## src/rtl/mem_port_arbiter_pkg.sv

```systemverilog
// rtl/mem_port_arbiter_pkg.sv - shared types and constants for the memory port arbiter
package mem_port_arbiter_pkg;

    // Arbiter FSM encoding: idle, instruction fetch owns the port, load/store owns the port
    typedef enum logic [1:0] {
        ARB_IDLE = 2'd0,
        ARB_IF   = 2'd1,
        ARB_LS   = 2'd2
    } arb_state_e;

    localparam int          REG_W           = 32;
    localparam logic [31:0] ZERO_WORD       = 32'h0000_0000;
    localparam logic [3:0]  WE_DISABLE      = 4'b0000;
    localparam int          TIMEOUT_DEFAULT = 16;

    // Counter width needed to count 0..timeout-1
    function automatic int wd_width(input int timeout);
        return (timeout < 2) ? 1 : $clog2(timeout);
    endfunction

endpackage

```

## src/rtl/mem_port_arbiter_if.sv

```systemverilog
// rtl/mem_port_arbiter_if.sv - fetch/load-store/memory signal bundle for the arbiter
// Ports: IF request/response, LS request/response, SRAM request/response, stall_o, err_o.
// slave modport is the arbiter's view; master modport is the environment's view.
interface mem_port_arbiter_if;
    import mem_port_arbiter_pkg::*;

    logic             if_req_i;
    logic [REG_W-1:0] if_addr_i;
    logic [REG_W-1:0] if_rdata_o;
    logic             if_valid_o;
    logic             ls_req_i;
    logic             ls_we_i;
    logic [3:0]       ls_sel_i;
    logic [REG_W-1:0] ls_addr_i;
    logic [REG_W-1:0] ls_wdata_i;
    logic [REG_W-1:0] ls_rdata_o;
    logic             ls_valid_o;
    logic             mem_en_o;
    logic [3:0]       mem_we_o;
    logic [REG_W-1:0] mem_addr_o;
    logic [REG_W-1:0] mem_wdata_o;
    logic [REG_W-1:0] mem_rdata_i;
    logic             mem_ready_i;
    logic             stall_o;
    logic             err_o;

    modport slave (
        input  if_req_i, if_addr_i, ls_req_i, ls_we_i, ls_sel_i, ls_addr_i, ls_wdata_i,
               mem_rdata_i, mem_ready_i,
        output if_rdata_o, if_valid_o, ls_rdata_o, ls_valid_o,
               mem_en_o, mem_we_o, mem_addr_o, mem_wdata_o, stall_o, err_o
    );

    modport master (
        output if_req_i, if_addr_i, ls_req_i, ls_we_i, ls_sel_i, ls_addr_i, ls_wdata_i,
               mem_rdata_i, mem_ready_i,
        input  if_rdata_o, if_valid_o, ls_rdata_o, ls_valid_o,
               mem_en_o, mem_we_o, mem_addr_o, mem_wdata_o, stall_o, err_o
    );
endinterface

```

## src/rtl/mem_port_arbiter_watchdog.sv

```systemverilog
// rtl/mem_port_arbiter_watchdog.sv - busy-cycle watchdog counter for the memory port arbiter
// Ports: clk, rst (async high), clr_i (restart count), en_i (busy cycle without ready),
//        expire_o (this enabled cycle is the TIMEOUT-th without ready).
module mem_watchdog
    import mem_port_arbiter_pkg::*;
#(
    parameter int TIMEOUT = TIMEOUT_DEFAULT
) (
    input  logic clk,
    input  logic rst,
    input  logic clr_i,
    input  logic en_i,
    output logic expire_o
);
    localparam int CW = wd_width(TIMEOUT);

    logic [CW-1:0] cnt_q;
    logic [CW-1:0] cnt_d;

    always_ff @(posedge clk or posedge rst) begin
        if (rst) cnt_q <= '0;
        else     cnt_q <= cnt_d;
    end

    // Clear wins: an expiry always coincides with re-arbitration, which clears.
    always_comb begin
        cnt_d = cnt_q;
        if (clr_i)     cnt_d = '0;
        else if (en_i) cnt_d = cnt_q + CW'(1);
    end

    assign expire_o = en_i && (cnt_q == CW'(TIMEOUT - 1));
endmodule

```

## src/rtl/mem_port_arbiter.sv

```systemverilog
// rtl/mem_port_arbiter.sv - shares one SRAM port between instruction fetch and load/store
// Ports: clk, rst (async high), bus (mem_port_arbiter_if.slave: IF req/addr/rdata/valid,
//        LS req/we/sel/addr/wdata/rdata/valid, mem en/we/addr/wdata/rdata/ready, stall_o, err_o).
module mem_port_arbiter
    import mem_port_arbiter_pkg::*;
#(
    parameter int TIMEOUT = TIMEOUT_DEFAULT
) (
    input  logic                  clk,
    input  logic                  rst,
    mem_port_arbiter_if.slave     bus
);
    arb_state_e       state_q, state_d;
    logic             mem_en_q, mem_en_d;
    logic [3:0]       mem_we_q, mem_we_d;
    logic [REG_W-1:0] mem_addr_q, mem_addr_d;
    logic [REG_W-1:0] mem_wdata_q, mem_wdata_d;
    logic             store_q, store_d;
    logic [REG_W-1:0] if_rdata_q, if_rdata_d;
    logic [REG_W-1:0] ls_rdata_q, ls_rdata_d;
    logic             if_valid_q, if_valid_d;
    logic             ls_valid_q, ls_valid_d;
    logic             err_q, err_d;

    logic busy, ready, expire, done, arb;
    logic if_cand, ls_cand, grant_ls, grant_if;

    assign busy  = (state_q != ARB_IDLE);
    assign ready = busy & bus.mem_ready_i;
    assign done  = ready | expire;
    assign arb   = ~busy | done;

    // A requester is skipped while its completion is in flight (done this cycle) or
    // being reported (valid pulse), so a req not yet dropped is never granted twice.
    // Skipping the finishing LS is also what hands the port to a waiting IF.
    assign ls_cand  = bus.ls_req_i & ~ls_valid_q & ~(done & (state_q == ARB_LS));
    assign if_cand  = bus.if_req_i & ~if_valid_q & ~(done & (state_q == ARB_IF));
    assign grant_ls = arb & ls_cand;
    assign grant_if = arb & ~ls_cand & if_cand;

    mem_watchdog #(.TIMEOUT(TIMEOUT)) u_watchdog (
        .clk      (clk),
        .rst      (rst),
        .clr_i    (arb),
        .en_i     (busy & ~bus.mem_ready_i),
        .expire_o (expire)
    );

    always_ff @(posedge clk or posedge rst) begin
        if (rst) begin
            state_q     <= ARB_IDLE;
            mem_en_q    <= 1'b0;
            mem_we_q    <= WE_DISABLE;
            mem_addr_q  <= ZERO_WORD;
            mem_wdata_q <= ZERO_WORD;
            store_q     <= 1'b0;
            if_rdata_q  <= ZERO_WORD;
            ls_rdata_q  <= ZERO_WORD;
            if_valid_q  <= 1'b0;
            ls_valid_q  <= 1'b0;
            err_q       <= 1'b0;
        end else begin
            state_q     <= state_d;
            mem_en_q    <= mem_en_d;
            mem_we_q    <= mem_we_d;
            mem_addr_q  <= mem_addr_d;
            mem_wdata_q <= mem_wdata_d;
            store_q     <= store_d;
            if_rdata_q  <= if_rdata_d;
            ls_rdata_q  <= ls_rdata_d;
            if_valid_q  <= if_valid_d;
            ls_valid_q  <= ls_valid_d;
            err_q       <= err_d;
        end
    end

    always_comb begin
        state_d     = state_q;
        mem_en_d    = mem_en_q;
        mem_we_d    = mem_we_q;
        mem_addr_d  = mem_addr_q;
        mem_wdata_d = mem_wdata_q;
        store_d     = store_q;
        if_rdata_d  = if_rdata_q;
        ls_rdata_d  = ls_rdata_q;
        if_valid_d  = 1'b0;
        ls_valid_d  = 1'b0;
        err_d       = err_q;

        // Completion (real or watchdog): report to the owner; a timeout returns zero data.
        if (done) begin
            if (state_q == ARB_IF) begin
                if_valid_d = 1'b1;
                if_rdata_d = ready ? bus.mem_rdata_i : ZERO_WORD;
            end else begin
                ls_valid_d = 1'b1;
                if (!store_q) ls_rdata_d = ready ? bus.mem_rdata_i : ZERO_WORD;
            end
            if (expire) err_d = 1'b1;
        end

        if (arb) begin
            if (grant_ls) begin
                state_d     = ARB_LS;
                mem_en_d    = 1'b1;
                mem_we_d    = bus.ls_we_i ? bus.ls_sel_i : WE_DISABLE;
                mem_addr_d  = bus.ls_addr_i;
                mem_wdata_d = bus.ls_wdata_i;
                store_d     = bus.ls_we_i;
            end else if (grant_if) begin
                state_d     = ARB_IF;
                mem_en_d    = 1'b1;
                mem_we_d    = WE_DISABLE;
                mem_addr_d  = bus.if_addr_i;
                mem_wdata_d = ZERO_WORD;
                store_d     = 1'b0;
            end else begin
                state_d  = ARB_IDLE;
                mem_en_d = 1'b0;
            end
        end
    end

    assign bus.mem_en_o    = mem_en_q;
    assign bus.mem_we_o    = mem_we_q;
    assign bus.mem_addr_o  = mem_addr_q;
    assign bus.mem_wdata_o = mem_wdata_q;
    assign bus.if_rdata_o  = if_rdata_q;
    assign bus.ls_rdata_o  = ls_rdata_q;
    assign bus.if_valid_o  = if_valid_q;
    assign bus.ls_valid_o  = ls_valid_q;
    assign bus.err_o       = err_q;
    assign bus.stall_o     = (bus.if_req_i & ~if_valid_q) | (bus.ls_req_i & ~ls_valid_q);
endmodule
```

## src/flat_wrapper.sv

```systemverilog
// flat-port wrapper written by rule: the top's interface ports become plain ports
module mem_port_arbiter_flat import mem_port_arbiter_pkg::*;
#(
    parameter int TIMEOUT = TIMEOUT_DEFAULT
)
  (clk, rst, bus_if_req_i, bus_if_addr_i, bus_ls_req_i, bus_ls_we_i, bus_ls_sel_i, bus_ls_addr_i, bus_ls_wdata_i, bus_mem_rdata_i, bus_mem_ready_i, bus_if_rdata_o, bus_if_valid_o, bus_ls_rdata_o, bus_ls_valid_o, bus_mem_en_o, bus_mem_we_o, bus_mem_addr_o, bus_mem_wdata_o, bus_stall_o, bus_err_o);
  mem_port_arbiter_if bus_i ();
  input  logic clk;
  input  logic rst;
  input wire logic [$bits(bus_i.if_req_i)-1:0] bus_if_req_i;
  input wire logic [$bits(bus_i.if_addr_i)-1:0] bus_if_addr_i;
  input wire logic [$bits(bus_i.ls_req_i)-1:0] bus_ls_req_i;
  input wire logic [$bits(bus_i.ls_we_i)-1:0] bus_ls_we_i;
  input wire logic [$bits(bus_i.ls_sel_i)-1:0] bus_ls_sel_i;
  input wire logic [$bits(bus_i.ls_addr_i)-1:0] bus_ls_addr_i;
  input wire logic [$bits(bus_i.ls_wdata_i)-1:0] bus_ls_wdata_i;
  input wire logic [$bits(bus_i.mem_rdata_i)-1:0] bus_mem_rdata_i;
  input wire logic [$bits(bus_i.mem_ready_i)-1:0] bus_mem_ready_i;
  output wire logic [$bits(bus_i.if_rdata_o)-1:0] bus_if_rdata_o;
  output wire logic [$bits(bus_i.if_valid_o)-1:0] bus_if_valid_o;
  output wire logic [$bits(bus_i.ls_rdata_o)-1:0] bus_ls_rdata_o;
  output wire logic [$bits(bus_i.ls_valid_o)-1:0] bus_ls_valid_o;
  output wire logic [$bits(bus_i.mem_en_o)-1:0] bus_mem_en_o;
  output wire logic [$bits(bus_i.mem_we_o)-1:0] bus_mem_we_o;
  output wire logic [$bits(bus_i.mem_addr_o)-1:0] bus_mem_addr_o;
  output wire logic [$bits(bus_i.mem_wdata_o)-1:0] bus_mem_wdata_o;
  output wire logic [$bits(bus_i.stall_o)-1:0] bus_stall_o;
  output wire logic [$bits(bus_i.err_o)-1:0] bus_err_o;
  assign bus_i.if_req_i = bus_if_req_i;
  assign bus_i.if_addr_i = bus_if_addr_i;
  assign bus_i.ls_req_i = bus_ls_req_i;
  assign bus_i.ls_we_i = bus_ls_we_i;
  assign bus_i.ls_sel_i = bus_ls_sel_i;
  assign bus_i.ls_addr_i = bus_ls_addr_i;
  assign bus_i.ls_wdata_i = bus_ls_wdata_i;
  assign bus_i.mem_rdata_i = bus_mem_rdata_i;
  assign bus_i.mem_ready_i = bus_mem_ready_i;
  assign bus_if_rdata_o = bus_i.if_rdata_o;
  assign bus_if_valid_o = bus_i.if_valid_o;
  assign bus_ls_rdata_o = bus_i.ls_rdata_o;
  assign bus_ls_valid_o = bus_i.ls_valid_o;
  assign bus_mem_en_o = bus_i.mem_en_o;
  assign bus_mem_we_o = bus_i.mem_we_o;
  assign bus_mem_addr_o = bus_i.mem_addr_o;
  assign bus_mem_wdata_o = bus_i.mem_wdata_o;
  assign bus_stall_o = bus_i.stall_o;
  assign bus_err_o = bus_i.err_o;
  mem_port_arbiter #(.TIMEOUT(TIMEOUT)) u_core (.clk(clk), .rst(rst), .bus(bus_i));
endmodule
```

## config.mk

```make
export PLATFORM = ihp-sg13g2
export DESIGN_NAME = mem_port_arbiter_flat
export DESIGN_NICKNAME = d
export VERILOG_FILES = /design/src/rtl/mem_port_arbiter_pkg.sv /design/src/rtl/mem_port_arbiter_if.sv /design/src/rtl/mem_port_arbiter_watchdog.sv /design/src/rtl/mem_port_arbiter.sv /design/src/flat_wrapper.sv
export SDC_FILE = /design/constraint.sdc
export NUM_CORES = 1
export LEC_CHECK = 0
export ABC_AREA = 1
export BUFFER_PORTS_ARGS = -buffer_cell sg13g2_buf_2
export CAP_MARGIN = 20
export CORE_ASPECT_RATIO = 0.9
export CORE_UTILIZATION = 54
export CTS_CLUSTER_SIZE = 8
export DETAILED_ROUTE_END_ITERATION = 6
export PLACE_DENSITY = 0.95
export SKIP_CTS_REPAIR_TIMING = 1
export SLEW_MARGIN = 20
export SYNTH_ARGS = -nofsm -noshare
export SYNTH_HDL_FRONTEND = slang
export SYNTH_HIERARCHICAL = 1
export SYNTH_SLANG_ARGS = --single-unit
```

## constraint.sdc

```tcl
create_clock -name clk -period 5.8 [get_ports clk]
set_clock_uncertainty 0.1 [all_clocks]
set_input_delay 0 -clock clk [delete_from_list [all_inputs] [get_ports clk]]
set_output_delay 0 -clock clk [all_outputs]
set_load 0.02 [all_outputs]
```

## ihp-sg13g2_excerpts/config.mk

```make
# Some lines of ihp-sg13g2/config.mk
# The design's config.mk overrides what is set with ?=.
export DONT_USE_CELLS += \
sg13g2_lgcp_1 \
sg13g2_sighold \
sg13g2_slgcp_1 \
sg13g2_dfrbp_2
export CORE_MARGIN ?= 17.5
export PLACE_DENSITY ?= 0.65
export MIN_ROUTING_LAYER    ?= Metal2
export MAX_ROUTING_LAYER    ?= Metal5
```

## ihp-sg13g2_excerpts/tech.lef

```lef
# Some lines of ihp-sg13g2/lef/sg13g2_tech.lef
LAYER Metal2
  TYPE ROUTING ;
  DIRECTION VERTICAL ;
  PITCH 0.48 ;
  WIDTH 0.20 ;
END Metal2
LAYER Metal3
  TYPE ROUTING ;
  DIRECTION HORIZONTAL ;
  PITCH 0.42 ;
  WIDTH 0.20 ;
END Metal3
LAYER Metal4
  TYPE ROUTING ;
  DIRECTION VERTICAL ;
  PITCH 0.48 ;
  WIDTH 0.20 ;
END Metal4
LAYER Metal5
  TYPE ROUTING ;
  DIRECTION HORIZONTAL ;
  PITCH 0.42 ;
  WIDTH 0.20 ;
END Metal5
# Some lines of ihp-sg13g2/lef/sg13g2_stdcell.lef
SITE CoreSite
  CLASS CORE ;
  SIZE 0.48 BY 3.78 ;
END CoreSite
```

## ihp-sg13g2_excerpts/setRC.tcl

```tcl
# Some lines of ihp-sg13g2/setRC.tcl
# Resistance in kohm and capacitance in pF, per um of wire. Final timing uses extracted values instead.
set_layer_rc -layer Metal2 -resistance 2.53519E-03 -capacitance 1.69121E-04
set_layer_rc -layer Metal3 -resistance 1.54329E-03 -capacitance 1.82832E-04
set_layer_rc -layer Metal4 -resistance 6.31424E-04 -capacitance 1.66454E-04
set_layer_rc -layer Metal5 -resistance 6.84051E-04 -capacitance 8.57431E-05
set_wire_rc -signal -resistance 2.07259E-03 -capacitance 1.73072E-04
set_wire_rc -clock -resistance 2.48603E-03 -capacitance 1.44812E-04
```

## ihp-sg13g2_excerpts/cells.lib

```liberty
/* An excerpt, not the whole library; the values are those that the flow read. It holds, for a
   selection of cell families, the type with the most instances after synthesis (run 1). It also
   covers part of the worst setup path after layout (run 1). Delay tables are given for some arcs of
   that path. Where several tables fit an arc's edges, the slowest sets its delay; tables that set
   no delay on this path are left out. The other tables are samples, cut to their first index
   points. Everything else is left out. */
/* ihp-sg13g2/lib/sg13g2_stdcell_typ_1p20V_25C.lib */
library (sg13g2_stdcell_typ_1p20V_25C) {
  delay_model : table_lookup;
  capacitive_load_unit (1,pf);
  leakage_power_unit : "1pW";
  time_unit : "1ns";
  voltage_unit : "1V";
  nom_temperature : 25;
  nom_voltage : 1.2;
  operating_conditions (sg13g2_stdcell_typ_1p20V_25C) {
    process : 1;
    temperature : 25;
    voltage : 1.2;
  }
  power_lut_template (POWER_7x7ds1) {
    variable_1 : input_transition_time;
    variable_2 : total_output_net_capacitance;
  }
  lu_table_template (TIMING_DELAY_7x7ds1) {
    variable_1 : input_net_transition;
    variable_2 : total_output_net_capacitance;
  }
  power_lut_template (passive_POWER_7x1ds1) {
    variable_1 : input_transition_time;
  }
  cell (sg13g2_a21oi_2) {
    area : 14.5152;
    pin (Y) {
      direction : "output";
      function : "!((A1*A2)+B1)";
      timing () {
        related_pin : "A2";
        timing_sense : negative_unate;
        timing_type : combinational;
        cell_rise (TIMING_DELAY_7x7ds1) {
          index_1 ("0.0186, 0.0966, 0.174, 0.3294, 0.6408, 1.263, 2.5074");
          index_2 ("0.001, 0.0468, 0.078, 0.1296, 0.216, 0.36, 0.6");
          values ( \
            "0.0509954, 0.185723, 0.276053, 0.425305, 0.674506, 1.09062, 1.78287", \
            "0.0785486, 0.218856, 0.309313, 0.458601, 0.708429, 1.12431, 1.81796", \
            "0.0945351, 0.246691, 0.338073, 0.487466, 0.737381, 1.15398, 1.84574", \
            "0.115043, 0.29586, 0.39299, 0.545452, 0.796008, 1.21197, 1.90491", \
            "0.139365, 0.374467, 0.487033, 0.653668, 0.913164, 1.33236, 2.02566", \
            "0.166534, 0.485578, 0.62723, 0.82579, 1.11708, 1.55978, 2.26214", \
            "0.203125, 0.633946, 0.824522, 1.08217, 1.43557, 1.9471, 2.70491" \
          );
        }
      }
    }
    pin (A1) {
      direction : "input";
      capacitance : 0.00581304;
      rise_capacitance : 0.00575811;
      fall_capacitance : 0.00586796;
    }
    pin (A2) {
      direction : "input";
      capacitance : 0.00608028;
      rise_capacitance : 0.00617136;
      fall_capacitance : 0.0059892;
    }
    pin (B1) {
      direction : "input";
      capacitance : 0.00564011;
      rise_capacitance : 0.00578165;
      fall_capacitance : 0.00549856;
    }
  }
  cell (sg13g2_dfrbpq_1) {
    area : 48.9888;
    cell_leakage_power : 510.516;
    pin (Q) {
      direction : "output";
      function : "IQ";
    }
    pin (CLK) {
      direction : "input";
      capacitance : 0.00276968;
      rise_capacitance : 0.00296935;
      fall_capacitance : 0.00253673;
      internal_power () {
        rise_power (passive_POWER_7x1ds1) {
          index_1 ("0.0186, 0.0966");
          values ( \
            "0.0110468, 0.0106605" \
          );
        }
      }
    }
    pin (D) {
      direction : "input";
      capacitance : 0.00141962;
      rise_capacitance : 0.00140953;
      fall_capacitance : 0.00142972;
    }
    pin (RESET_B) {
      direction : "input";
      capacitance : 0.00508666;
      rise_capacitance : 0.00509659;
      fall_capacitance : 0.00507838;
    }
    ff (IQ,IQN) {
      clear : "RESET_B'";
      clocked_on : "CLK";
      next_state : "D";
    }
  }
  cell (sg13g2_inv_1) {
    area : 5.4432;
    cell_leakage_power : 63.0032;
    pin (Y) {
      direction : "output";
      function : "!(A)";
    }
    pin (A) {
      direction : "input";
      capacitance : 0.00286745;
      rise_capacitance : 0.0029192;
      fall_capacitance : 0.00281571;
    }
  }
  cell (sg13g2_nand2_1) {
    area : 7.2576;
    cell_leakage_power : 81.2456;
    pin (Y) {
      direction : "output";
      function : "!(A*B)";
      internal_power () {
        related_pin : "B";
        rise_power (POWER_7x7ds1) {
          index_1 ("0.0186, 0.0966");
          index_2 ("0.001, 0.0234");
          values ( \
            "0.00191815, 0.00206323", \
            "0.00176814, 0.00192937" \
          );
        }
      }
    }
    pin (A) {
      direction : "input";
      capacitance : 0.00288593;
      rise_capacitance : 0.00292764;
      fall_capacitance : 0.00284422;
    }
    pin (B) {
      direction : "input";
      capacitance : 0.00297812;
      rise_capacitance : 0.00309603;
      fall_capacitance : 0.0028602;
    }
  }
  cell (sg13g2_nand2_2) {
    area : 10.8864;
    pin (Y) {
      direction : "output";
      function : "!(A*B)";
      timing () {
        related_pin : "A";
        timing_sense : negative_unate;
        timing_type : combinational;
        cell_fall (TIMING_DELAY_7x7ds1) {
          index_1 ("0.0186, 0.0966, 0.174, 0.3294, 0.6408, 1.263, 2.5074");
          index_2 ("0.001, 0.0468, 0.078, 0.1296, 0.216, 0.36, 0.6");
          values ( \
            "0.027759, 0.128487, 0.194985, 0.3049, 0.488909, 0.795165, 1.30555", \
            "0.0486642, 0.169885, 0.237191, 0.347275, 0.531201, 0.837848, 1.34838", \
            "0.0604594, 0.205843, 0.277278, 0.388975, 0.572965, 0.879277, 1.39052", \
            "0.0763355, 0.262417, 0.345925, 0.467489, 0.655471, 0.962134, 1.4726", \
            "0.099341, 0.346731, 0.452737, 0.598365, 0.809961, 1.12933, 1.64114", \
            "0.131764, 0.467953, 0.607116, 0.796369, 1.05556, 1.42464, 1.97195", \
            "0.178595, 0.631576, 0.82412, 1.07624, 1.41814, 1.88283, 2.53313" \
          );
        }
      }
    }
    pin (A) {
      direction : "input";
      capacitance : 0.00559162;
      rise_capacitance : 0.00568422;
      fall_capacitance : 0.00549903;
    }
    pin (B) {
      direction : "input";
      capacitance : 0.00571313;
      rise_capacitance : 0.00595231;
      fall_capacitance : 0.00547395;
    }
  }
  cell (sg13g2_o21ai_1) {
    area : 9.072;
    cell_leakage_power : 126.64;
    pin (Y) {
      direction : "output";
      function : "!((A1+A2)*B1)";
      timing () {
        related_pin : "B1";
        timing_sense : negative_unate;
        timing_type : combinational;
        when : "(!A1 * A2)";
        cell_rise (TIMING_DELAY_7x7ds1) {
          index_1 ("0.0186, 0.0966, 0.174, 0.3294, 0.6408, 1.263, 2.5074");
          index_2 ("0.001, 0.0234, 0.039, 0.0648, 0.108, 0.18, 0.3");
          values ( \
            "0.0262113, 0.103863, 0.156151, 0.242507, 0.386914, 0.627693, 1.0289", \
            "0.049992, 0.147256, 0.200681, 0.287231, 0.43188, 0.672791, 1.0747", \
            "0.0625123, 0.18345, 0.241251, 0.329751, 0.474512, 0.715363, 1.11694", \
            "0.0802571, 0.241576, 0.311932, 0.411152, 0.56194, 0.803997, 1.20556", \
            "0.103777, 0.328262, 0.421662, 0.547293, 0.722422, 0.979961, 1.38616", \
            "0.13537, 0.446501, 0.576663, 0.744918, 0.972709, 1.28196, 1.72688", \
            "0.176977, 0.604649, 0.788552, 1.02673, 1.33513, 1.7471, 2.29607" \
          );
        }
      }
    }
    pin (A1) {
      direction : "input";
      capacitance : 0.00337155;
      rise_capacitance : 0.00346418;
      fall_capacitance : 0.00327892;
    }
    pin (A2) {
      direction : "input";
      capacitance : 0.0033406;
      rise_capacitance : 0.00352754;
      fall_capacitance : 0.00315366;
    }
    pin (B1) {
      direction : "input";
      capacitance : 0.00320963;
      rise_capacitance : 0.00329962;
      fall_capacitance : 0.00311964;
    }
  }
}
```

# --- Cells and area after synthesis (run 1), for the excerpt's cell types ---
synth_cells_by_type:
  columns: ["cell_type", "n", "total_area_um2"]
  rows:
  - ["inv_1", 175, 952.6]
  - ["dfrbpq_1", 143, 7005.4]
  - ["nand2_1", 133, 965.3]
  - ["o21ai_1", 104, 943.5]
  - ["nand2_2", 8, 87.1]
  - ["a21oi_2", 1, 14.5]
  - ["other types (16)", 207, 2052.1]
  - ["total", 771, 12020.4]

# --- Slew, load and delay along the final worst setup path (run 1) ---
# Extracted parasitics: loads include the wires, and delays are computed at the effective capacitance, not at the whole load.
layout_launch:
  kind: "register to register"
  launch_clock_arrival_ns: 0.3593
layout_path_arcs:
  columns: ["cell_type", "pins", "edges", "wire_delay_in_ns", "input_slew_ns", "load_cap_pF", "arc_delay_ns", "t_out_ns"]
  rows:
  - ["dfrbpq_1", "CLK -> Q", "rise -> rise", 0.0000, 0.0241, 0.0169, 0.2052, 0.5645]
  - ["inv_4", "A -> Y", "rise -> fall", 0.0001, 0.0764, 0.0224, 0.0459, 0.6105]
  - ["a21oi_2", "A2 -> Y", "fall -> rise", 0.0002, 0.0318, 0.0172, 0.1035, 0.7142]
  - ["nand2_2", "B -> Y", "rise -> fall", 0.0003, 0.0952, 0.0177, 0.0980, 0.8124]
  - ["nor2_2", "A -> Y", "fall -> rise", 0.0002, 0.0686, 0.0154, 0.1003, 0.9129]
  - ["nand2_2", "A -> Y", "rise -> fall", 0.0002, 0.0824, 0.0096, 0.0670, 0.9800]
  - ["inv_1", "A -> Y", "fall -> rise", 0.0000, 0.0498, 0.0040, 0.0381, 1.0181]
  - ["inv_1", "A -> Y", "rise -> fall", 0.0000, 0.0298, 0.0164, 0.0610, 1.0792]
  - ["nand2_2", "B -> Y", "fall -> rise", 0.0002, 0.0571, 0.0163, 0.0615, 1.1409]
  - ["inv_1", "A -> Y", "rise -> fall", 0.0002, 0.0508, 0.0073, 0.0458, 1.1868]
  - ["nor3_1", "C -> Y", "fall -> rise", 0.0001, 0.0337, 0.0517, 0.5083, 1.6952]
  - ["buf_1", "A -> X", "rise -> rise", 0.0012, 0.6591, 0.0337, 0.2791, 1.9755]
  - ["buf_1", "A -> X", "rise -> rise", 0.0005, 0.1463, 0.0352, 0.1958, 2.1719]
  - ["buf_1", "A -> X", "rise -> rise", 0.0004, 0.1494, 0.0400, 0.2099, 2.3821]
  - ["nand3_1", "A -> Y", "rise -> fall", 0.0007, 0.1685, 0.0029, 0.0985, 2.4813]
  - ["dlygate4sd3_1", "A -> X", "fall -> fall", 0.0000, 0.0736, 0.0084, 0.4150, 2.8963]
  - ["o21ai_1", "B1 -> Y", "fall -> rise", 0.0002, 0.0521, 0.0034, 0.0454, 2.9419]
layout_capture:
  arrival_ns: 2.9419
  required_ns: 5.9260
  path_slack_ns: 2.9840

==> impl_results.md, run 1 <==
* RSZ-0062 raised after global routing: no
* H-Tree Level Count at 5
* Vias per cell at 6.27
* CTS tree: built
* Synth warnings at 5
* Seq pwr share at 44.0%
* Diode count at 0
* Syn Nets at 909
* Placed cells at 1086
* Die area at between 0.03 and 0.04 sq mm
* Pin count of the biggest net entering global routing at 17
* Most frequent cells after synthesis: 175 x inv_1, 143 x dfrbpq_1, 133 x nand2_1
* Sequential element share of the synthesized area at about three fifths
* Tap cells at 0
* Clock power frac at between 20% and 30%
* Vias in the first global route at around 6500
* Remaining antenna violation count after routing at 0
* Share of layout cells above drive strength 1 at 26.2%
* Yosys top cell area share at roughly 58%
* First-pass GRT wire length at 45.3 mm
* Worst-Margin Slew at 0.659 ns
* Failing checks: fanout limit
* Crit-path leading delay family: buffers and inverters
* Finished Layout Cells at around 1300
* Crit Path Category: flop to flop
* Setup crit end kind: flop
* Logic gate share of total power at a little under a third
* VDD IR max at 2.71 mV
* Reg-to-reg endpoint: u_core/bus.ls_rdata_o[31]
* Crit path cell chain: inv_4 -> a21oi_2 -> nand2_2 -> nor2_2 -> nand2_2 -> inv_1 -> inv_1 -> nand2_2 -> inv_1 -> nor3_1 -> buf_1 -> buf_1 -> buf_1 -> nand3_1 -> dlygate4sd3_1 -> o21ai_1
* Dominant cells by area after synthesis: dfrbpq_1 58%, nand2_1 8.0%, inv_1 7.9%, o21ai_1 7.8%, nand3_1 7.7%
* Reg2Reg Depth at 16
* Power Dens Cells at 265 mW/mm^2
* DPL Wire Length at 23.4 mm
* Initial antenna violation count at 0
* Total core area at 0.0220 sq mm
* Crit path from: u_core/state_q[0]
* CTS Root Cell: buf_8
* CP max stage delay at 0.51 ns
* Wirelength, routed at 40.2 mm
* Area leader, netlist: dfrbpq_1
* IO Count at 275
* Max-fanout violation count at 1
* P_sw at 1.49 mW
* Internal at 3.40 mW
* Post-Syn Area at roughly 0.012 sq mm
* Gate count after technology mapping at between 700 and 800
* Netlist cell types at 22
* R2r startpoint: u_core/state_q[0]
* Initial Utilization at 54.8%
* Die Wd at 192 microns
* Initial drt markers at 952
* Yosys reg bits at 143
* Worst-skew pair later-pin latency at 0.36 ns
* CTS buffer count at 49
* Worst hold path type: primary input to flop
* Global route total overflow at 0
* First drt pass iteration count at 5
* Total clock sinks at 143
* Max Root-Sink Buffers at 3
* Period utilisation layout at 48.6%
* Post-synth top flop: dfrbpq_1
* Critical-path top delay cell: nor3_1
* Slew Limit Fails at 0
* Slew headroom at 73.7%
* Crit path capture: u_core/bus.ls_rdata_o[31]
* DR vias at 8096
* Static leakage at 437 nW
* FMAX at ~0.36 GHz
* CP bufs+invs at 8
* Required @ worst endpoint at 5.93 ns
* IO buf count at 274
* Final setup viols at 0
* Most common cell in the synthesized netlist: inv_1
* P&R area growth vs syn at 54.0%
* Syn avg cell area at between 15 and 20 sq um
* Final Hold Fails at 0
* Finished Core Util at between 80% and 90%
* Rows at 37
* Max-cap violations at 0
* CP Depth at 16
* GRT Total Usage at 11.5%
* Reg clk slew, reported paths at approximately 0.03 ns
* # nets final at 1417
* Drt wl/cell at 31.1 microns
* Sw Ratio at 30.5%
* Die H at 177 microns
* Max Fanout on Critical Path at 8
* Setup TNS at 0 ns
* Outcome: finished with violations
* Nature of the critical path startpoint: flop
* Placer Congestion at roughly 0.59
* Overall power at between 4 and 5 mW
* R2R setup slack at 2.98 ns
* Minimum clock period at 2.82 ns
* Detailed-route DRC error count at 0
* Arrival time at the worst endpoint at between 2 and 3 ns
==> sequential cells by signal (all words and copies together) (netlist names) <==
register                 flops
u_core/bus.err_o             1
u_core/bus.if_rdata_o       32
u_core/bus.if_valid_o        1
u_core/bus.ls_rdata_o       32
u_core/bus.ls_valid_o        1
u_core/bus.mem_addr_o       32
u_core/bus.mem_en_o          1
u_core/bus.mem_wdata_o      32
u_core/bus.mem_we_o          4
u_core/state_q               2
u_core/store_q               1
u_core/u_watchdog/cnt_q      4
==> tightest hold or removal path: cells and delay by family <==
family | cells | cell delay, ns
and+or+nand+nor | 3 | 0.32
buffers and inverters | 1 | 0.07
AOI/OAI and AO/OA | 1 | 0.05
==> area by class of cell <==
| type | instances | area (sq um) |
|---|---|---|
| Clock inverter | 15 | 81.6 |
| Sequential cell | 143 | 7010 |
| Multi-Input combinational cell | 399 | 3450 |
| Fill cell | 598 | 3450 |
| Clock buffer | 49 | 1500 |
| Timing Repair Buffer | 507 | 5460 |
| Inverter | 179 | 1000 |
==> power groups by stage <==
stage               Sequential [mW]  Clock (mW)  Combinational (mW)
floorplan                      2.37           0               0.547
global placement               2.12           0                1.27
detailed placement             2.14           0                1.30
CTS                            2.14        1.18                1.32
global route                   2.18        1.25                1.66
finish                         2.15        1.19                1.55
==> through the flow <==
step	hold WS [ns]	cell area (sq um)	setup WS (ns)
floorplan	-0.000618	12000	3.12
global placement	0.0639	14600	3.49
detailed placement	0.0695	14600	3.35
CTS	-0.326	16200	3.32
global route	0.0687	18500	2.79
finish	0.0420	18500	2.98
==> kinds of logic after synthesis <==
group | share of synthesized area [%]
simple gates | 20.7
compound gates | 7.97
flops | 58.3
buf+inv | 13.0
==> placed cells by master (no fill, tap or decap), types with 2 or more instances in the layout <==
cell	Yosys	layout
buf_2	9	274
inv_1	175	190
dfrbpq_1	143	143
dlygate4sd3_1	0	142
nand2_1	133	133
o21ai_1	104	104
nand3_1	102	102
buf_1	28	91
buf_8	10	33
nand4_1	32	32
buf_16	0	16
nand2_2	8	8
nor2_1	7	7
nor3_1	4	4
inv_4	2	2
nor2b_1	2	2
nand2b_1	2	2
nor2_2	2	2
==> routing by layer <==
| layer | up-vias | track usage [%] | routed length [microns] |
|---|---|---|---|
| Metal3 | 705 | 18.0 | 15200 |
| Metal1 | 3564 | - | - |
| Metal5 | - | 0 | 136 |
| Metal4 | 22 | 0.327 | 5050 |
| Metal2 | 3805 | 28.7 | 19900 |
==> how the worst min path moves through the flow <==
stage	startpoint	slack, ns	to	cells past startpoint
floorplan	bus_ls_wdata_i[30]	-0.0006	u_core/bus.mem_wdata_o[30]	2
global placement	bus_ls_wdata_i[1]	0.06	u_core/bus.mem_wdata_o[1]	3
detailed placement	bus_ls_wdata_i[17]	0.07	u_core/bus.mem_wdata_o[17]	3
CTS	bus_ls_wdata_i[17]	-0.33	u_core/bus.mem_wdata_o[17]	3
global route	bus_ls_wdata_i[18]	0.07	u_core/bus.mem_wdata_o[18]	4
finish	bus_ls_req_i	0.04	u_core/state_q[0]	5
Note: power is estimated with default switching activity, not from simulation.
==> run 2: changes to the inputs <==
--- a/config.mk
+++ b/config.mk
@@ -9,10 +9,10 @@
 export BUFFER_PORTS_ARGS = -buffer_cell sg13g2_buf_2
 export CAP_MARGIN = 20
 export CORE_ASPECT_RATIO = 0.9
-export CORE_UTILIZATION = 54
+export CORE_UTILIZATION = 45
 export CTS_CLUSTER_SIZE = 8
 export DETAILED_ROUTE_END_ITERATION = 6
-export PLACE_DENSITY = 0.95
+export PLACE_DENSITY = 0.87
 export SKIP_CTS_REPAIR_TIMING = 1
 export SLEW_MARGIN = 20
 export SYNTH_ARGS = -nofsm -noshare
==> constraint.sdc (replaced) <==
create_clock -name clk -period 2.4 [get_ports clk]
set_clock_uncertainty 0.1 [all_clocks]
set_input_delay 0 -clock clk [delete_from_list [all_inputs] [get_ports clk]]
set_output_delay 0 -clock clk [all_outputs]
set_load 0.02 [all_outputs]
==> run 2 against run 1 <==
The run still ends with fanout limit unresolved. Sequential share of layout area shrank 0.059 points. Register-to-register slack lost 2.9 ns. Final cell count grew 0.23%. Die area grew 16%. First-iteration DRC count shrank 33%. Critical path depth shrank 1. Highest routed layer unchanged. Core utilization shrank 13 points. Worst hold slack lost 0.015 ns. Combinational power grew 120%. Largest power group unchanged. Count of clock-buffer cells in the layout is the same. Wire length shrank 5.9%. Sequential cell count is the same.
==> impl_results.md, run 2 (synthesized netlist as in run 1, its figures left out) <==
* Outcome: finished with violations (unchanged)
* Failing checks: fanout limit (unchanged)
* Critical-path top delay cell: dlygate4sd3_1 (was nor3_1)
* R2R setup slack at 0.08 ns (was 2.98 ns)
* Die Wd at 207 microns (was 192 microns)
* Post-route setup slack at 0.0839 ns (was 2.98 ns)
* CP most frequent cell: buf_1
* Static leakage at 660 nW (was 437 nW)
* GRT Total Usage at 9.80% (was 11.5%)
* Commonest cells after routing, fill and taps aside: 279 x buf_2, 189 x inv_1, 143 x dfrbpq_1 (was 274 x buf_2, 190 x inv_1, 143 x dfrbpq_1)
* # nets final at 1420 (was 1417)
* Finished Core Util at 71.3% (was 84.3%)
* Hold Startpoint: bus_ls_req_i (unchanged)
* Initial drt markers at 640 (was 952)
* Max Fanout on Critical Path at 8 (unchanged)
* Die H at 190 microns (was 177 microns)
* Reg2Reg Depth at 15 (was 16)
* Vias in the first global route at 6523 (was 6463)
* First-pass GRT wire length at 44.6 mm (was 45.3 mm)
* Max-cap violations at 0 (unchanged)
* Finished Layout Cells at 1295 (was 1292)
* Slew Limit Fails at 0 (unchanged)
* Initial antenna violation count at 0 (unchanged)
* Pin count of the biggest net entering global routing at 17 (unchanged)
* Minimum clock period at 2.32 ns (was 2.82 ns)
* IO Count at 275 (unchanged)
* Reg clk slew, reported paths at 0.02 ns (was 0.03 ns)
* Placed cells at 1092 (was 1086)
* Fillers at 1048 (was 598)
* Die area at 0.0394 sq mm (was 0.0339 sq mm)
* Final Hold Fails at 0 (unchanged)
* Reg-to-reg endpoint: u_core/bus.mem_addr_o[16] (was u_core/bus.ls_rdata_o[31])
* Wirelength, routed at 37.9 mm (was 40.2 mm)
* Hold Crit Depth at 6 (was 5)
* Worst hold path type: primary input to flop (unchanged)
* Required @ worst endpoint at 2.55 ns (was 5.93 ns)
* Rows at 40 (was 37)
* Worst-skew pair later-pin latency at 0.36 ns (about the same)
* CP bufs+invs at 7 (was 8)
* Period utilisation layout at 96.5% (was 48.6%)
* IO buf count at 274 (unchanged)
* FMAX at 0.432 GHz (was 0.355 GHz)
* Crit Path Category: flop to flop (unchanged)
* Nature of the critical path startpoint: flop (unchanged)
* CTS buffer count at 49 (unchanged)
* Hold Path End: u_core/bus.mem_wdata_o[3] (was u_core/state_q[0])
* CP max stage delay at 0.39 ns (was 0.51 ns)
* Commonest non-fill, non-tap cell in the layout: buf_2 (unchanged)
* Max-fanout violation count at 1 (unchanged)
* Drt wl/cell at 29.2 microns (was 31.1 microns)
* Remaining antenna violation count after routing at 0 (unchanged)
* CTS Root Cell: buf_8 (unchanged)
* Vias per cell at 5.80 (was 6.27)
* Total clock sinks at 143 (unchanged)
* Power Dens Cells at 621 mW/mm^2 (was 265 mW/mm^2)
* Max Root-Sink Buffers at 3 (unchanged)
* Diode count at 0 (unchanged)
* Final setup viols at 0 (unchanged)
* DPL Wire Length at 23.9 mm (was 23.4 mm)
* Slew headroom at 83.8% (was 73.7%)
* CTS tree: built (unchanged)
* DR vias at 7517 (was 8096)
* Total core area at 0.0260 sq mm (was 0.0220 sq mm)
* Final instance area at 0.0185 sq mm (about the same)
* H-Tree Level Count at 5 (unchanged)
* Arrival time at the worst endpoint at 2.46 ns (was 2.94 ns)
* P&R area growth vs syn at 54.2% (was 54.0%)
* Share of layout cells above drive strength 1 at 26.8% (was 26.2%)
* VDD IR max at 14.4 mV (was 2.71 mV)
* Placer Congestion at 0.588 (was 0.592)
* Place WS at 0.433 ns (was 3.35 ns)
* Crit path cell chain: inv_4 -> a21oi_2 -> nand2_2 -> nor2_2 -> nand2_2 -> inv_1 -> inv_1 -> nand2_1 -> buf_1 -> buf_1 -> buf_1 -> nand4_1 -> nand3_1 -> dlygate4sd3_1 -> nand2_1 (was inv_4 -> a21oi_2 -> nand2_2 -> nor2_2 -> nand2_2 -> inv_1 -> inv_1 -> nand2_2 -> inv_1 -> nor3_1 -> buf_1 -> buf_1 -> buf_1 -> nand3_1 -> dlygate4sd3_1 -> o21ai_1)
* First drt pass iteration count at 4 (was 5)
* Detailed-route DRC error count at 0 (unchanged)
* Tap cells at 0 (unchanged)
* Final Hold Slack at 0.0275 ns (was 0.0420 ns)
* R2r startpoint: u_core/state_q[0] (unchanged)
* Placed Area at 0.0147 sq mm (was 0.0146 sq mm)
* Global route total overflow at 0 (unchanged)
* Crit-path leading delay family: buffers and inverters (unchanged)
* Initial Utilization at 46.3% (was 54.8%)
* Worst-Margin Slew at 0.406 ns (was 0.659 ns)
* Setup crit end kind: flop (unchanged)
[run 2: cell count changes in the layout (fill, tap and decap cells not counted), sizes merged]
cell         before  now
buf             414  420
dlygate4sd3     142  139
[run 2: final cells by class]
type	count	area [sq um]	area share, %
sequential	143	7010	37.8
timing repair buffer	510	5490	29.6
multi-input combinational	399	3450	18.6
clock buffer	49	1500	8.11
inverter	179	1000	5.40
clock inverter	15	81.6	0.440
[run 2: how the worst max path moves through the flow]
stage,slack [ns],start,to,depth (start not counted)
after floorplan,0.86,u_core/state_q[0],u_core/bus.mem_wdata_o[0],17
after global placement,0.54,u_core/state_q[0],u_core/bus.mem_addr_o[19],15
after detailed placement,0.43,u_core/state_q[0],u_core/bus.mem_wdata_o[27],14
after CTS,0.39,u_core/state_q[0],u_core/bus.mem_addr_o[23],15
after global routing,-0.06,u_core/state_q[0],u_core/bus.mem_addr_o[16],15
final,0.08,u_core/state_q[0],u_core/bus.mem_addr_o[16],15
[run 2: tightest hold or removal path, delay by kind of cell]
family | cells | cell delay [ns]
AO/OA/AOI/OAI | 1 | 0.04
AND/OR/NAND/NOR | 3 | 0.27
buffers and inverters | 2 | 0.13
[run 2: per-stage QoR]
step / setup TNS [ns] / total power [mW]
finish: 0 / 11.5
global route: -0.105 / 12.0
floorplan: 0 / 7.02
detailed placement: 0 / 8.37
CTS: 0 / 11.2
global placement: 0 / 8.28
[run 2: metal layers]
metal | wire length [microns] | up-vias | global-route usage, %
Metal1 | - | 3561 | -
Metal2 | 20000 | 3499 | 23.5
Metal4 | 3090 | 2 | 0.379
Metal3 | 14800 | 455 | 16.1
Metal5 | 6 | - | 0
[run 2: power by group]
| part | total (mW) | switching [mW] | internal, mW |
|---|---|---|---|
| clock network | 2.84 | 0.850 | 1.99 |
| logic | 3.46 | 2.14 | 1.32 |
| registers | 5.20 | 0.433 | 4.77 |
| total | 11.5 | 3.43 | 8.08 |
==> run 3: changes to the inputs <==
==> constraint.sdc (replaced) <==
create_clock -name clk -period 2.4 [get_ports clk]
set_clock_uncertainty 0.1 [all_clocks]
set_input_delay 0.24 -clock clk [delete_from_list [all_inputs] [get_ports clk]]
set_output_delay 0.24 -clock clk [all_outputs]
set_load 0.02 [all_outputs]
==> run 3 against run 2 <==
The flow still finishes with violations (fanout limit). Register-to-register slack gained 0.17 ns. Worst setup slack better by 0.17 ns. Non-clock buffer count is 62 lower. Sequential power is essentially flat.
==> impl_results.md, run 3 (synthesized netlist as in run 1, its figures left out) <==
* CTS Root Cell: buf_8 (unchanged)
* DR vias at 6964 (was 7517)
* CTS buffer count at 49 (unchanged)
* Reg2Reg Depth at 14 (was 15)
* Finished Layout Cells at 1233 (was 1295)
* Global route total overflow at 0 (unchanged)
* Reg clk slew, reported paths at 0.03 ns (was 0.02 ns)
* Diode count at 0 (unchanged)
* Vias per cell at 5.65 (was 5.80)
* Tap cells at 0 (unchanged)
* Max-cap violations at 0 (unchanged)
* Die area at 0.0394 sq mm (unchanged)
* Detailed-route DRC error count at 0 (unchanged)
* Remaining antenna violation count after routing at 0 (unchanged)
* Max Fanout on Critical Path at 8 (unchanged)
* Static leakage at 686 nW (was 660 nW)
* Vias in the first global route at 6448 (was 6523)
* First-pass GRT wire length at 44.5 mm (was 44.6 mm)
* Final setup viols at 0 (unchanged)
* Rows at 40 (unchanged)
* Total core area at 0.0260 sq mm (unchanged)
* Placed cells at 1097 (was 1092)
* IO buf count at 274 (unchanged)
* Commonest cells after routing, fill and taps aside: 279 x buf_2, 189 x inv_1, 143 x dfrbpq_1 (unchanged)
* Hold Startpoint: bus_if_addr_i[31] (was bus_ls_req_i)
* Nature of the critical path startpoint: flop (unchanged)
* Die H at 190 microns (unchanged)
* Share of layout cells above drive strength 1 at 28.2% (was 26.8%)
* Slew headroom at 81.8% (was 83.8%)
* VDD IR max at 9.43 mV (was 14.4 mV)
* Pin count of the biggest net entering global routing at 17 (unchanged)
* Period utilisation layout at 89.3% (was 96.5%)
* Fillers at 1198 (was 1048)
* Initial antenna violation count at 0 (unchanged)
* FMAX at 0.466 GHz (was 0.432 GHz)
* # nets final at 1358 (was 1420)
* Power Dens Cells at 651 mW/mm^2 (was 621 mW/mm^2)
* IO Count at 275 (unchanged)
* Wirelength, routed at 33.6 mm (was 37.9 mm)
* Reg-to-reg endpoint: u_core/bus.mem_we_o[1] (was u_core/bus.mem_addr_o[16])
* Hold Path End: u_core/bus.mem_addr_o[31] (was u_core/bus.mem_wdata_o[3])
* Slew Limit Fails at 0 (unchanged)
* Worst-skew pair later-pin latency at 0.37 ns (was 0.36 ns)
* Minimum clock period at 2.14 ns (was 2.32 ns)
* CTS tree: built (unchanged)
* Crit Path Category: flop to flop (unchanged)
* DPL Wire Length at 23.7 mm (was 23.9 mm)
* Setup TNS at 0 ns (unchanged)
* FF+latch area at 0.00701 sq mm (unchanged)
* Drt wl/cell at 27.3 microns (was 29.2 microns)
* Failing checks: fanout limit (unchanged)
* H-Tree Level Count at 5 (unchanged)
* Initial Utilization at 46.3% (unchanged)
* Max-fanout violation count at 1 (unchanged)
* Max Root-Sink Buffers at 3 (unchanged)
* Commonest non-fill, non-tap cell in the layout: buf_2 (unchanged)
* R2r startpoint: u_core/state_q[0] (unchanged)
* Placer Congestion at 0.583 (was 0.588)
* Initial drt markers at 586 (was 640)
* Required @ worst endpoint at 2.52 ns (was 2.55 ns)
* Worst hold path type: primary input to flop (unchanged)
* Worst-Margin Slew at 0.456 ns (was 0.406 ns)
* GRT Total Usage at 9.81% (was 9.80%)
* First drt pass iteration count at 4 (unchanged)
* RSZ-0062 raised after global routing: no
* Setup crit end kind: flop (unchanged)
* Outcome: finished with violations (unchanged)
* Arrival time at the worst endpoint at 2.27 ns (was 2.46 ns)
* P&R area growth vs syn at 45.5% (was 54.2%)
* Die Wd at 207 microns (unchanged)
* Multi-input logic area at 0.00345 sq mm (unchanged)
* Final Hold Fails at 0 (unchanged)
* R2R setup slack at 0.26 ns (was 0.08 ns)
* Total clock sinks at 143 (unchanged)
* Hold Crit Depth at 5 (was 6)
[run 3: cell count changes in the layout (fill, tap and decap cells not counted), sizes merged]
cell,previous run,this run
dlygate4sd3,139,72
buf,420,425
[run 3: final cells by class]
type / count / share of cell area [%]
sequential: 143 / 40.1
inverter: 179 / 5.73
multi-input combinational: 399 / 19.7
timing repair buffer: 448 / 25.4
clock inverter: 15 / 0.467
clock buffer: 49 / 8.60
[run 3: critical path, cell delays in order, from the launching register on]
cell and delay (ns):
dfrbpq_1 0.20, inv_4 0.04, a21oi_2 0.10, nand2_2 0.09
nor2_2 0.09, nand2_2 0.07, inv_1 0.04, inv_1 0.06
nand2_1 0.12, nand3_1 0.24, inv_4 0.12, buf_1 0.18
nand3_1 0.09, dlygate4sd3_1 0.41, o21ai_1 0.05
[run 3: power by group]
group	internal, mW	switching, mW
registers	4.77	0.414
logic	1.25	2.09
clock network	1.99	0.865
[run 3: how the worst max path moves through the flow]
| stage | start | end | slack [ns] | cells past startpoint |
|---|---|---|---|---|
| CTS | u_core/state_q[0] | u_core/bus.mem_addr_o[30] | 0.46 | 14 |
| global placement | bus_mem_ready_i | u_core/bus.ls_rdata_o[28] | 0.48 | 14 |
| detailed placement | bus_mem_ready_i | u_core/bus.mem_wdata_o[28] | 0.40 | 13 |
| global route | u_core/state_q[0] | u_core/bus.mem_we_o[0] | 0.06 | 14 |
| finish | u_core/state_q[0] | u_core/bus.mem_we_o[1] | 0.26 | 14 |
| floorplan | rst | u_core/bus.err_o | 0.64 | 1 |
[run 3: layer usage]
metal	track usage (%)	up-vias	wire length, microns
Metal3	16.1	287	14000
Metal2	23.7	3230	17900
Metal1	-	3447	-
Metal4	0.0891	0	1730
Metal5	0	-	0
[run 3: stage by stage]
stage / cell area, sq um / util, % / hold WS (ns) / power [mW] / worst slack, ns
floorplan: 12000 / - / 0.177 / 7.02 / 0.640
global route: 17500 / 67.3 / 0.0199 / 11.9 / 0.0567
CTS: 16300 / 62.8 / -0.0804 / 11.3 / 0.457
finish: 17500 / 67.3 / 0.0300 / 11.4 / 0.256
detailed placement: 14700 / 56.7 / 0.178 / 8.39 / 0.402
global placement: 14700 / 56.7 / 0.180 / 8.29 / 0.477
